===== src/rtl/gshare_predictor.sv =====
// gshare direction predictor: a PHT of 2-bit saturating counters indexed by
// PC bits XOR global history, trained on branch resolution, with statistics.
module gshare_predictor #(
  parameter int HIST_BITS = 4,
  parameter int PC_LSB    = 2,
  parameter int CNT_BITS  = 16
) (
  input  logic                 clk,
  input  logic                 reset,
  input  logic [31:0]          IF_PC,
  input  logic [HIST_BITS-1:0] branch_history,
  output logic                 predict_taken,
  output logic [HIST_BITS-1:0] predict_hist,
  input  logic                 ID_EX_Branch,
  input  logic [31:0]          ID_EX_PC,
  input  logic [HIST_BITS-1:0] ID_EX_hist,
  input  logic                 ID_EX_pred,
  input  logic                 Pcsrc,
  output logic                 mispredict,
  output logic [CNT_BITS-1:0]  branch_count,
  output logic [CNT_BITS-1:0]  mispredict_count
);

  localparam int DEPTH = 1 << HIST_BITS;

  logic [1:0]           pht_q [DEPTH];
  logic [1:0]           pht_d [DEPTH];
  logic [HIST_BITS-1:0] lookup_idx;
  logic [HIST_BITS-1:0] update_idx;
  logic [1:0]           update_cnt;
  logic [1:0]           trained_cnt;
  logic [1:0]           lookup_cnt;
  logic [CNT_BITS-1:0]  branch_count_q, branch_count_d;
  logic [CNT_BITS-1:0]  mispredict_count_q, mispredict_count_d;
  logic                 unused_bits;

  assign lookup_idx = IF_PC[PC_LSB+HIST_BITS-1:PC_LSB] ^ branch_history;
  assign update_idx = ID_EX_PC[PC_LSB+HIST_BITS-1:PC_LSB] ^ ID_EX_hist;

  // PC bits outside the index window do not take part in prediction.
  assign unused_bits = ^{IF_PC[31:PC_LSB+HIST_BITS], IF_PC[PC_LSB-1:0],
                         ID_EX_PC[31:PC_LSB+HIST_BITS], ID_EX_PC[PC_LSB-1:0]};

  always_comb begin
    update_cnt  = pht_q[update_idx];
    trained_cnt = update_cnt;
    if (Pcsrc) begin
      if (update_cnt != 2'b11) trained_cnt = update_cnt + 2'b01;
    end else begin
      if (update_cnt != 2'b00) trained_cnt = update_cnt - 2'b01;
    end

    pht_d = pht_q;
    if (ID_EX_Branch) pht_d[update_idx] = trained_cnt;

    // A lookup hitting the entry being trained sees the post-update value.
    if (ID_EX_Branch && (lookup_idx == update_idx)) lookup_cnt = trained_cnt;
    else                                            lookup_cnt = pht_q[lookup_idx];
  end

  assign predict_taken = lookup_cnt[1];
  assign predict_hist  = branch_history;
  assign mispredict    = ID_EX_Branch & (ID_EX_pred != Pcsrc);

  always_comb begin
    branch_count_d     = branch_count_q;
    mispredict_count_d = mispredict_count_q;
    if (ID_EX_Branch && (branch_count_q != '1))
      branch_count_d = branch_count_q + 1'b1;
    if (mispredict && (mispredict_count_q != '1))
      mispredict_count_d = mispredict_count_q + 1'b1;
  end

  assign branch_count     = branch_count_q;
  assign mispredict_count = mispredict_count_q;

  always_ff @(posedge clk) begin
    if (reset) begin
      for (int i = 0; i < DEPTH; i++) pht_q[i] <= 2'b01;
      branch_count_q     <= '0;
      mispredict_count_q <= '0;
    end else begin
      pht_q              <= pht_d;
      branch_count_q     <= branch_count_d;
      mispredict_count_q <= mispredict_count_d;
    end
  end

endmodule


===== config.mk =====
export PLATFORM = asap7
export DESIGN_NAME = gshare_predictor
export DESIGN_NICKNAME = d
export VERILOG_FILES = /design/src/rtl/gshare_predictor.sv
export SDC_FILE = /design/constraint.sdc
export NUM_CORES = 1
export LEC_CHECK = 0
export ABC_AREA = 1
export BUFFER_PORTS_ARGS = -buffer_cell BUFx2_ASAP7_75t_R
export CAP_MARGIN = 20
export CORE_UTILIZATION = 50
export CORNER = TC
export CTS_BUF_LIST = BUFx8_ASAP7_75t_R
export DETAILED_ROUTE_END_ITERATION = 16
export GPL_TIMING_DRIVEN = 0
export PLACE_DENSITY_LB_ADDON = 0.3
export REMOVE_ABC_BUFFERS = 1
export SKIP_CTS_REPAIR_TIMING = 1
export SLEW_MARGIN = 10
export SYNTH_ARGS = -nofsm -noshare
export SYNTH_HDL_FRONTEND = slang
export SYNTH_SLANG_ARGS = --single-unit

===== constraint.sdc =====
# times in ps, capacitances in fF
create_clock -name clk -period 519 [get_ports clk]
set_clock_uncertainty 15 [all_clocks]
set_input_delay 51.9 -clock clk [delete_from_list [all_inputs] [get_ports clk]]
set_output_delay 51.9 -clock clk [all_outputs]
set_load 10 [all_outputs]

==> results.toml, run 1 <==
[outcome]
status = "finished, final reports clean"

[routing]
first_pass_iters = 3
ant_nets = 0
vias = 4744
route.detailed.wl_per_inst_um = 1.85
routed_wl_um = 1270
drt-initial-drc-count = 98
drc_errors = 0
viasPerCell = 6.90

[cells_and_area]
area_growth_pct = 10.9
drive_gt1_share_pct = 25.9
antenna_cells = 0
layout.nets = 678

[sta]
hold_viol_final = 0
setup_tns_ps = 0
fin_ws_ps = 70.8
fin_crit_sh_pct = 86.4
finalSetupViolCount = 0
min_period_ps = 448
worstMarginPinSlew_ps = 173
rsz0062_at_grt = "false"
fmaxAchievable_mhz = 2230
max-slew-margin-rel_pct = 45.9
final_max_slew_viol_count = 0

[floorplanning]
die_y_um = 13.4
dieArea_um2 = 179
start_util_pct = 51.7
fp.dieW_um = 13.4
row_count = 41
num_io_pins = 115
coreArea_um2 = 125

[critical_path]
max_stage_delay_ps = 62
worst-setup-path-type = "in2out"
cp_num_cells = 10
cp.arrival_ps = 381
cp_num_buf_inv = 3
r2r_cells = 9
cp_slowest_cell = "XOR2x2"
worst-path-max-fanout = 17
required_ps = 452
critPathLaunchType = "input port"
path_cells = "BUFx2 -> XOR2x2 -> INVx3 -> OAI21x1 -> AOI21x1 -> NOR2x2 -> NAND3x1 -> OAI21x1 -> AOI21x1 -> BUFx2"
critPathCaptureType = "output port"
crit_family = "buffers and inverters"

[yosys]
netlist-cell-type-count = 29
synth-seq-cells = 64
yosysWarnings = 1
postSynthCellCount = 549
syn_avg_cell_area_um2 = 0.118
seq_area_frac_synth_pct = 28.9
synthArstFlopShare_pct = 0
synth-main-ff-cell = "DFFHQNx1"
syn-cell-area_um2 = 64.5

[power]
p_leak_nw = 62.4
seqPwrFrac_pct = 41.5
max-vdd-ir-drop_v = 0.00298
switching_share_pct = 33.8
clkPwrFrac_pct = 33.8
power_density_nw_per_um2 = 5220
power_frac_comb_pct = 24.7
power_switching_mw = 0.126
p_int_mw = 0.247

[placement]
place_congestion = 0.575
portBuffers = 58
dp_hpwl_um = 946
pre_cts_slack_ps = 3.49

[hold_path]
min_path_type = "reg2reg"
holdPathStages = 1

[global_routing]
grt_pass1_vias = 4650
grt_max_degree = 34
overflow = 0
grt_pass1_wl_um = 2110
grt_usage_pct = 9.05

[clocking]
numCtsBuffers = 9
cts_tree = "done"
clock_latency_ps = 54
cts_max_path_buffers = 2
cts-root-buf = "BUFx8"
htreeDepth = 3
cts_sinks = 64
clk_pin_slew_worst_paths_ps = 17

[run]
maxCapViolCount = 0
layer usage:
| layer | track usage, % | part of all wire, % | vias to the layer above | wire length [µm] |
|---|---|---|---|---|
| M1 | - | - | 1901 | - |
| M2 | 18.8 | 36 | 2565 | 457 |
| M3 | 19.2 | 52 | 211 | 663 |
| M4 | 1.83 | 6.7 | 67 | 85 |
| M5 | 4.20 | 5.1 | 0 | 65 |
| M6 | 0 | 0 | 0 | 0 |
| M7 | 0 | 0 | - | 0 |
worst register-to-register path, stage delays in order (launching register included):
cell and delay (ps):
DFFHQNx1 65, INVx1 23, NAND2x1 22, OR3x1 47, OR4x1 43, OAI21x1 82, INVx1 71, NAND2x1 37
NAND2x1 15, NOR2x1 11
sequential cells by signal, indices dropped and copies added (netlist names):
signal	flops
pht_q	32
branch_count	16
mispredict_count	16
cell families after synthesis:
family                    Yosys count  synth area share [%]
and+or+nand+nor                   160                  23.0
xor gates and xnor gates           19                  4.72
AOI/OAI and AO/OA                 199                  33.3
DFF                                64                  28.9
buffers and inverters             107                  10.0
cell usage after synthesis (3+ instances only):
cell type | number | area [µm²]
DFFHQNx1 | 64 | 18.7
AND3x1 | 32 | 2.80
OR3x1 | 3 | 0.262
NOR2x1 | 53 | 4.64
NOR2x2 | 4 | 0.583
BUFx2 | 13 | 0.948
BUFx6f | 5 | 0.729
OAI21x1 | 53 | 6.18
XOR2x2 | 17 | 2.73
OR4x1 | 3 | 0.306
NAND2x2 | 6 | 0.875
AND2x2 | 11 | 0.962
OA21x2 | 28 | 2.86
INVx1 | 75 | 3.28
INVx2 | 3 | 0.175
NAND2x1 | 42 | 3.67
AO21x1 | 47 | 4.11
BUFx3 | 4 | 0.350
AOI21x1 | 70 | 8.16
layout make-up:
class / count / area (µm²)
clock buffers: 9 / 1.57
clock inverters: 7 / 0.569
fillers: 700 / 53.4
inverters: 81 / 3.70
multi-input cells: 378 / 39.4
flip-flops and latches: 64 / 18.7
well taps: 82 / 2.39
repair buffers: 67 / 5.25
metrics by stage:
step           hold WS (ps)  instances  util (%)  instance area, µm²  total power [mW]
6_report               37.6        688      57.3                71.6             0.374
5_1_grt                38.9        688      57.3                71.6             0.385
4_1_cts                38.3        683      56.9                71.1             0.372
3_5_place_dp           38.1        667      55.2                69.0             0.249
3_3_place_gp           37.5        663      54.8                68.4             0.246
2_1_floorplan          31.6        523         -                61.8             0.229
power by group through the flow:
| stage | Clock [mW] | Combinational [mW] | Sequential [mW] |
|---|---|---|---|
| 6_report | 0.126 | 0.0924 | 0.155 |
| 5_1_grt | 0.133 | 0.0963 | 0.155 |
| 4_1_cts | 0.128 | 0.0894 | 0.155 |
| 3_5_place_dp | 0 | 0.0892 | 0.160 |
| 3_3_place_gp | 0 | 0.0864 | 0.160 |
| 2_1_floorplan | 0 | 0.0692 | 0.159 |
final timing paths:
kind	startpoint	end	slack, ps
hold reg to reg	branch_count[6]	branch_count[6]	38
setup reg to reg	mispredict_count[0]	mispredict_count[9]	74
hold / removal	branch_count[6]	branch_count[6]	38
setup / recovery	ID_EX_hist[1]	predict_taken	71
placed cells by master, fill, tap and decap left out, drive strengths merged, types with 17 or more instances in the layout:
| cell type | n |
|---|---|
| XOR2 | 17 |
| NAND2 | 48 |
| DFFHQN | 64 |
| AOI21 | 70 |
| OA21 | 28 |
| BUF | 76 |
| NOR2 | 57 |
| INV | 88 |
| AND3 | 32 |
| OAI21 | 53 |
| AO21 | 47 |
Power figures use the tool's default switching activity.
==> run 2: changes to the inputs <==
--- a/config.mk
+++ b/config.mk
@@ -14,7 +14,6 @@
 export DETAILED_ROUTE_END_ITERATION = 16
 export GPL_TIMING_DRIVEN = 0
 export PLACE_DENSITY_LB_ADDON = 0.3
-export REMOVE_ABC_BUFFERS = 1
 export SKIP_CTS_REPAIR_TIMING = 1
 export SLEW_MARGIN = 10
 export SYNTH_ARGS = -nofsm -noshare
==> constraint.sdc (replaced) <==
# times in ps, capacitances in fF
create_clock -name clk -period 550 [get_ports clk]
set_clock_uncertainty 15 [all_clocks]
set_input_delay 55 -clock clk [delete_from_list [all_inputs] [get_ports clk]]
set_output_delay 55 -clock clk [all_outputs]
set_load 10 [all_outputs]
==> run 2 against run 1 <==
Die area did not move. Sequential power fell by 5%. Via count fell by 0.74%. Clock power fell by 12%. Critical path type unchanged. Largest cell class unchanged. Combinational power fell by 3.6%.
==> results.toml, run 2 (synthesis gave the netlist of run 1 again) <==
[outcome]
status = "finished, final reports clean"

[sta]
finalSetupViolCount = 0
fin_ws_ps = 89.7
max-slew-margin-rel_pct = 69.8
holdWs_ps = 20.7
rsz0062_at_grt = "false"
hold_viol_final = 0
setup_tns_ps = 0
min_period_ps = 460
final_max_slew_viol_count = 0
fmaxAchievable_mhz = 2170
fin_crit_sh_pct = 83.7
worstMarginPinSlew_ps = 96.6

[clocking]
cts_sinks = 64
htreeDepth = 3
clk_pin_slew_worst_paths_ps = 14
cts_max_path_buffers = 2
clock_latency_ps = 53
cts-root-buf = "BUFx8"
numCtsBuffers = 9
cts_tree = "done"

[power]
power_density_nw_per_um2 = 4750
p_leak_nw = 64.2
max-vdd-ir-drop_v = 0.00260
p_total_mw = 0.347

[critical_path]
ff2ff_setup_slack_ps = 207
worst-path-max-fanout = 10
required_ps = 480
cp.arrival_ps = 390
cp_slowest_cell = "OAI21x1"
critPathLaunchType = "input port"
max_stage_delay_ps = 48
crit_start = "ID_EX_PC[2]"
worst-setup-path-type = "in2out"
path_cells = "BUFx2 -> INVx4 -> NAND2x2 -> NAND2x2 -> NOR2x1 -> OAI21x1 -> AOI21x1 -> NOR2x1 -> NAND2x1 -> OAI21x1 -> BUFx6f -> AOI21x1 -> BUFx2"
cp_num_buf_inv = 4
r2r_start = "branch_count[0]"
crit_family = "simple AND/OR/NAND/NOR gates"
critPathCaptureType = "output port"

[global_routing]
grt_pass1_vias = 4411
grt_usage_pct = 9.00
grt_pass1_wl_um = 2080
grt_max_degree = 11
overflow = 0

[routing]
ant_nets = 0
drc_errors = 0
drt-initial-drc-count = 110
m2_length_um = 513
route.detailed.wl_per_inst_um = 1.82
routed-wl-m4_um = 88
viasPerCell = 6.72
vias = 4709
routed_wl_um = 1280
wl_m3_um = 640
first_pass_iters = 3

[floorplanning]
start_util_pct = 51.7
fp.dieW_um = 13.4
coreArea_um2 = 125
die_y_um = 13.4
num_io_pins = 115
dieArea_um2 = 179
row_count = 41

[cells_and_area]
fin_util_pct = 58.4
n_fill_cell = 707
layout.nets = 693
antenna_cells = 0
area_growth_pct = 13.0
final_common_cell = "INVx1"
largest_reg_flops = 32
drive_gt1_share_pct = 27.0
largest_register = "pht_q"
layout_common_cells = "78 x INVx1, 70 x AOI21x1, 69 x BUFx2"

[placement]
place_congestion = 0.587
pre_cts_slack_ps = 93.4
portBuffers = 56
dp_hpwl_um = 1010

[yosys]
syn-num-nets = 626

[hold_path]
min_path_type = "in2reg"
min-delay-start = "reset"

[run]
maxCapViolCount = 0
==> run 2: worst paths after layout <==
path | depth (start not counted) | end
worst min register to register | 1 | branch_count[6]
worst max-delay path | 13 | predict_taken
worst min-delay path | 3 | branch_count[3]
worst max register to register | 8 | branch_count[10]
==> run 2: power by group <==
part	leakage, nW	internal, mW	total (mW)	switching (mW)
Sequential	14.0	0.144	0.147	0.00346
Clock	2.52	0.0628	0.111	0.0480
Combinational	47.7	0.0311	0.0891	0.0580
==> run 2: worst reg2reg max path, stage by stage (launching register included) <==
cell,delay [ps]
DFFHQNx1,63
NOR2x1,30
NAND2x1,23
NOR2x1,16
AND2x2,31
AOI21x1,47
BUFx2,59
AO21x1,27
AND2x2,19
==> run 2: layout make-up <==
cell class / instances / area, µm² / share of cell area [%]
Buffer: 26 / 2.76 / 3.78
Clock buffer: 10 / 1.75 / 2.40
Clock inverter: 4 / 0.190 / 0.260
Inverter: 81 / 3.70 / 5.08
Multi-Input combinational cell: 378 / 39.4 / 54.0
Sequential cell: 64 / 18.7 / 25.6
Tap cell: 82 / 2.39 / 3.28
Timing Repair Buffer: 56 / 4.08 / 5.60
==> run 2: through the flow <==
stage / std cells / instance area, µm²
after floorplan: 549 / 64.5
after global placement: 687 / 71.0
after detailed placement: 687 / 71.0
after CTS: 701 / 73.0
after global routing: 701 / 73.0
final: 701 / 73.0
==> run 2: routing by layer <==
| metal | share of wire, % | vias to the layer above | track usage (%) |
|---|---|---|---|
| M2 | 40 | 2558 | 20.2 |
| M6 | 0 | 0 | 0 |
| M4 | 6.9 | 36 | 2.82 |
| M3 | 50 | 186 | 18.3 |
| M7 | 0 | - | 0 |
| M5 | 2.6 | 0 | 2.46 |
| M1 | - | 1929 | - |
==> run 3: changes to the inputs <==
==> constraint.sdc (replaced) <==
# times in ps, capacitances in fF
create_clock -name clk -period 380 [get_ports clk]
set_clock_uncertainty 15 [all_clocks]
set_input_delay 38 -clock clk [delete_from_list [all_inputs] [get_ports clk]]
set_output_delay 38 -clock clk [all_outputs]
set_load 10 [all_outputs]
==> run 3 against run 2 <==
Final cell count increased by 2.0%. Via count increased by 2.8%. Sequential power increased by 45%. Critical path type unchanged.
==> results.toml, run 3 (synthesis gave the netlist of run 1 again) <==
[sta]
setup_tns_ps = 0
final_max_slew_viol_count = 0
worstMarginPinSlew_ps = 93.3
max-slew-margin-rel_pct = 70.9
min_period_ps = 368
fin_crit_sh_pct = 96.7
rsz0062_at_grt = "false"
holdWs_ps = 3.61
fmaxAchievable_mhz = 2720
hold_viol_final = 0
finalSetupViolCount = 0

[cells_and_area]
final_common_cell = "INVx1"
register_area_um2 = 18.7
layout.nets = 707
n_fill_cell = 703
antenna_cells = 0
largest_register = "pht_q"
drive_gt1_share_pct = 28.6
area_growth_pct = 15.2
multi_input_area_um2 = 39.6
layout_common_cells = "78 x INVx1, 70 x AOI21x1, 68 x BUFx2"
largest_reg_flops = 32
fin_cells = 715

[clocking]
numCtsBuffers = 9
cts_tree = "done"
cts_max_path_buffers = 2
cts_sinks = 64
clk_pin_slew_worst_paths_ps = 14
cts-root-buf = "BUFx8"
clock_latency_ps = 53
htreeDepth = 3

[global_routing]
overflow = 0
grt_pass1_wl_um = 2080
grt_usage_pct = 9.00
grt_max_degree = 11
grt_pass1_vias = 4411

[power]
p_total_mw = 0.509
clkPwrFrac_pct = 31.6
power_density_nw_per_um2 = 6850
p_leak_nw = 66.2
power_switching_mw = 0.161
seqPwrFrac_pct = 41.8
max-vdd-ir-drop_v = 0.00377
p_int_mw = 0.348
power_frac_comb_pct = 26.7
switching_share_pct = 31.6

[routing]
routed-wl-m4_um = 100
viasPerCell = 6.77
route.detailed.wl_per_inst_um = 1.83
first_pass_iters = 3
drt-initial-drc-count = 93
wl_m3_um = 651
drc_errors = 0
routed_wl_um = 1310
m2_length_um = 515
vias = 4839
ant_nets = 0

[floorplanning]
num_io_pins = 115
die_y_um = 13.4
start_util_pct = 51.7
dieArea_um2 = 179
fp.dieW_um = 13.4
row_count = 41
coreArea_um2 = 125

[placement]
dp_hpwl_um = 1010
portBuffers = 56
place_congestion = 0.587
place_inst = 687

[critical_path]
max_stage_delay_ps = 31
critPathCaptureType = "output port"
ff2ff_setup_slack_ps = 37
path_cells = "BUFx2 -> INVx4 -> NAND2x2 -> BUFx6f -> AOI21x1 -> OAI21x1 -> AOI21x1 -> NOR2x1 -> NAND3x1 -> OAI21x1 -> BUFx6f -> AOI21x1 -> BUFx4f"
cp_common_cell = "AOI21x1"
worst-setup-path-type = "in2out"
critPathLaunchType = "input port"
worst-path-max-fanout = 8
cp_slowest_cell = "BUFx6f"
cp.arrival_ps = 315
required_ps = 327

[yosys]
syn-num-nets = 626

[hold_path]
min_path_type = "in2reg"

[run]
maxCapViolCount = 0

[outcome]
status = "finished, final reports clean"
-- run 3: final cells by class --
type / count / area share, %
Clock buffer: 10 / 2.35
Sequential cell: 64 / 25.1
Multi-Input combinational cell: 379 / 53.2
Inverter: 81 / 4.98
Tap cell: 82 / 3.22
Clock inverter: 4 / 0.255
Buffer: 26 / 3.74
Timing Repair Buffer: 69 / 7.16
-- run 3: stage by stage --
stage | setup WS [ps] | utilization, % | cell area (µm²)
2_1_floorplan | 8.10 | - | 64.5
3_3_place_gp | -40.6 | 56.8 | 71.0
3_5_place_dp | -42.6 | 56.8 | 71.0
4_1_cts | -42.9 | 58.4 | 73.0
5_1_grt | 4.15 | 59.5 | 74.4
6_report | 12.5 | 59.5 | 74.4
-- run 3: per-layer routing --
layer	share of wire, %	track usage, %
M6	0	0
M3	50	18.3
M5	2.8	2.46
M2	39	20.2
M4	7.7	2.82
M7	0	0
-- run 3: critical path, delay by kind of cell --
family / cells / cell delay [ps]
buffers and inverters: 5 / 122
AOI/OAI and AO/OA: 5 / 79
and+or+nand+nor: 3 / 69
-- run 3: path summary, 6_finish.rpt --
check                  startpoint          endpoint  cells after the start
setup / recovery      ID_EX_PC[2]     predict_taken                     13
hold / removal              reset   branch_count[3]                      3
hold reg to reg   branch_count[6]   branch_count[6]                      1
setup reg to reg  branch_count[0]  branch_count[10]                      8
-- run 3: power by group through the flow --
stage	registers (mW)	clock network (mW)	logic [mW]
5_1_grt	0.213	0.169	0.141
3_5_place_dp	0.219	0	0.129
4_1_cts	0.213	0.161	0.129
2_1_floorplan	0.218	0	0.110
6_report	0.213	0.161	0.136
3_3_place_gp	0.219	0	0.127
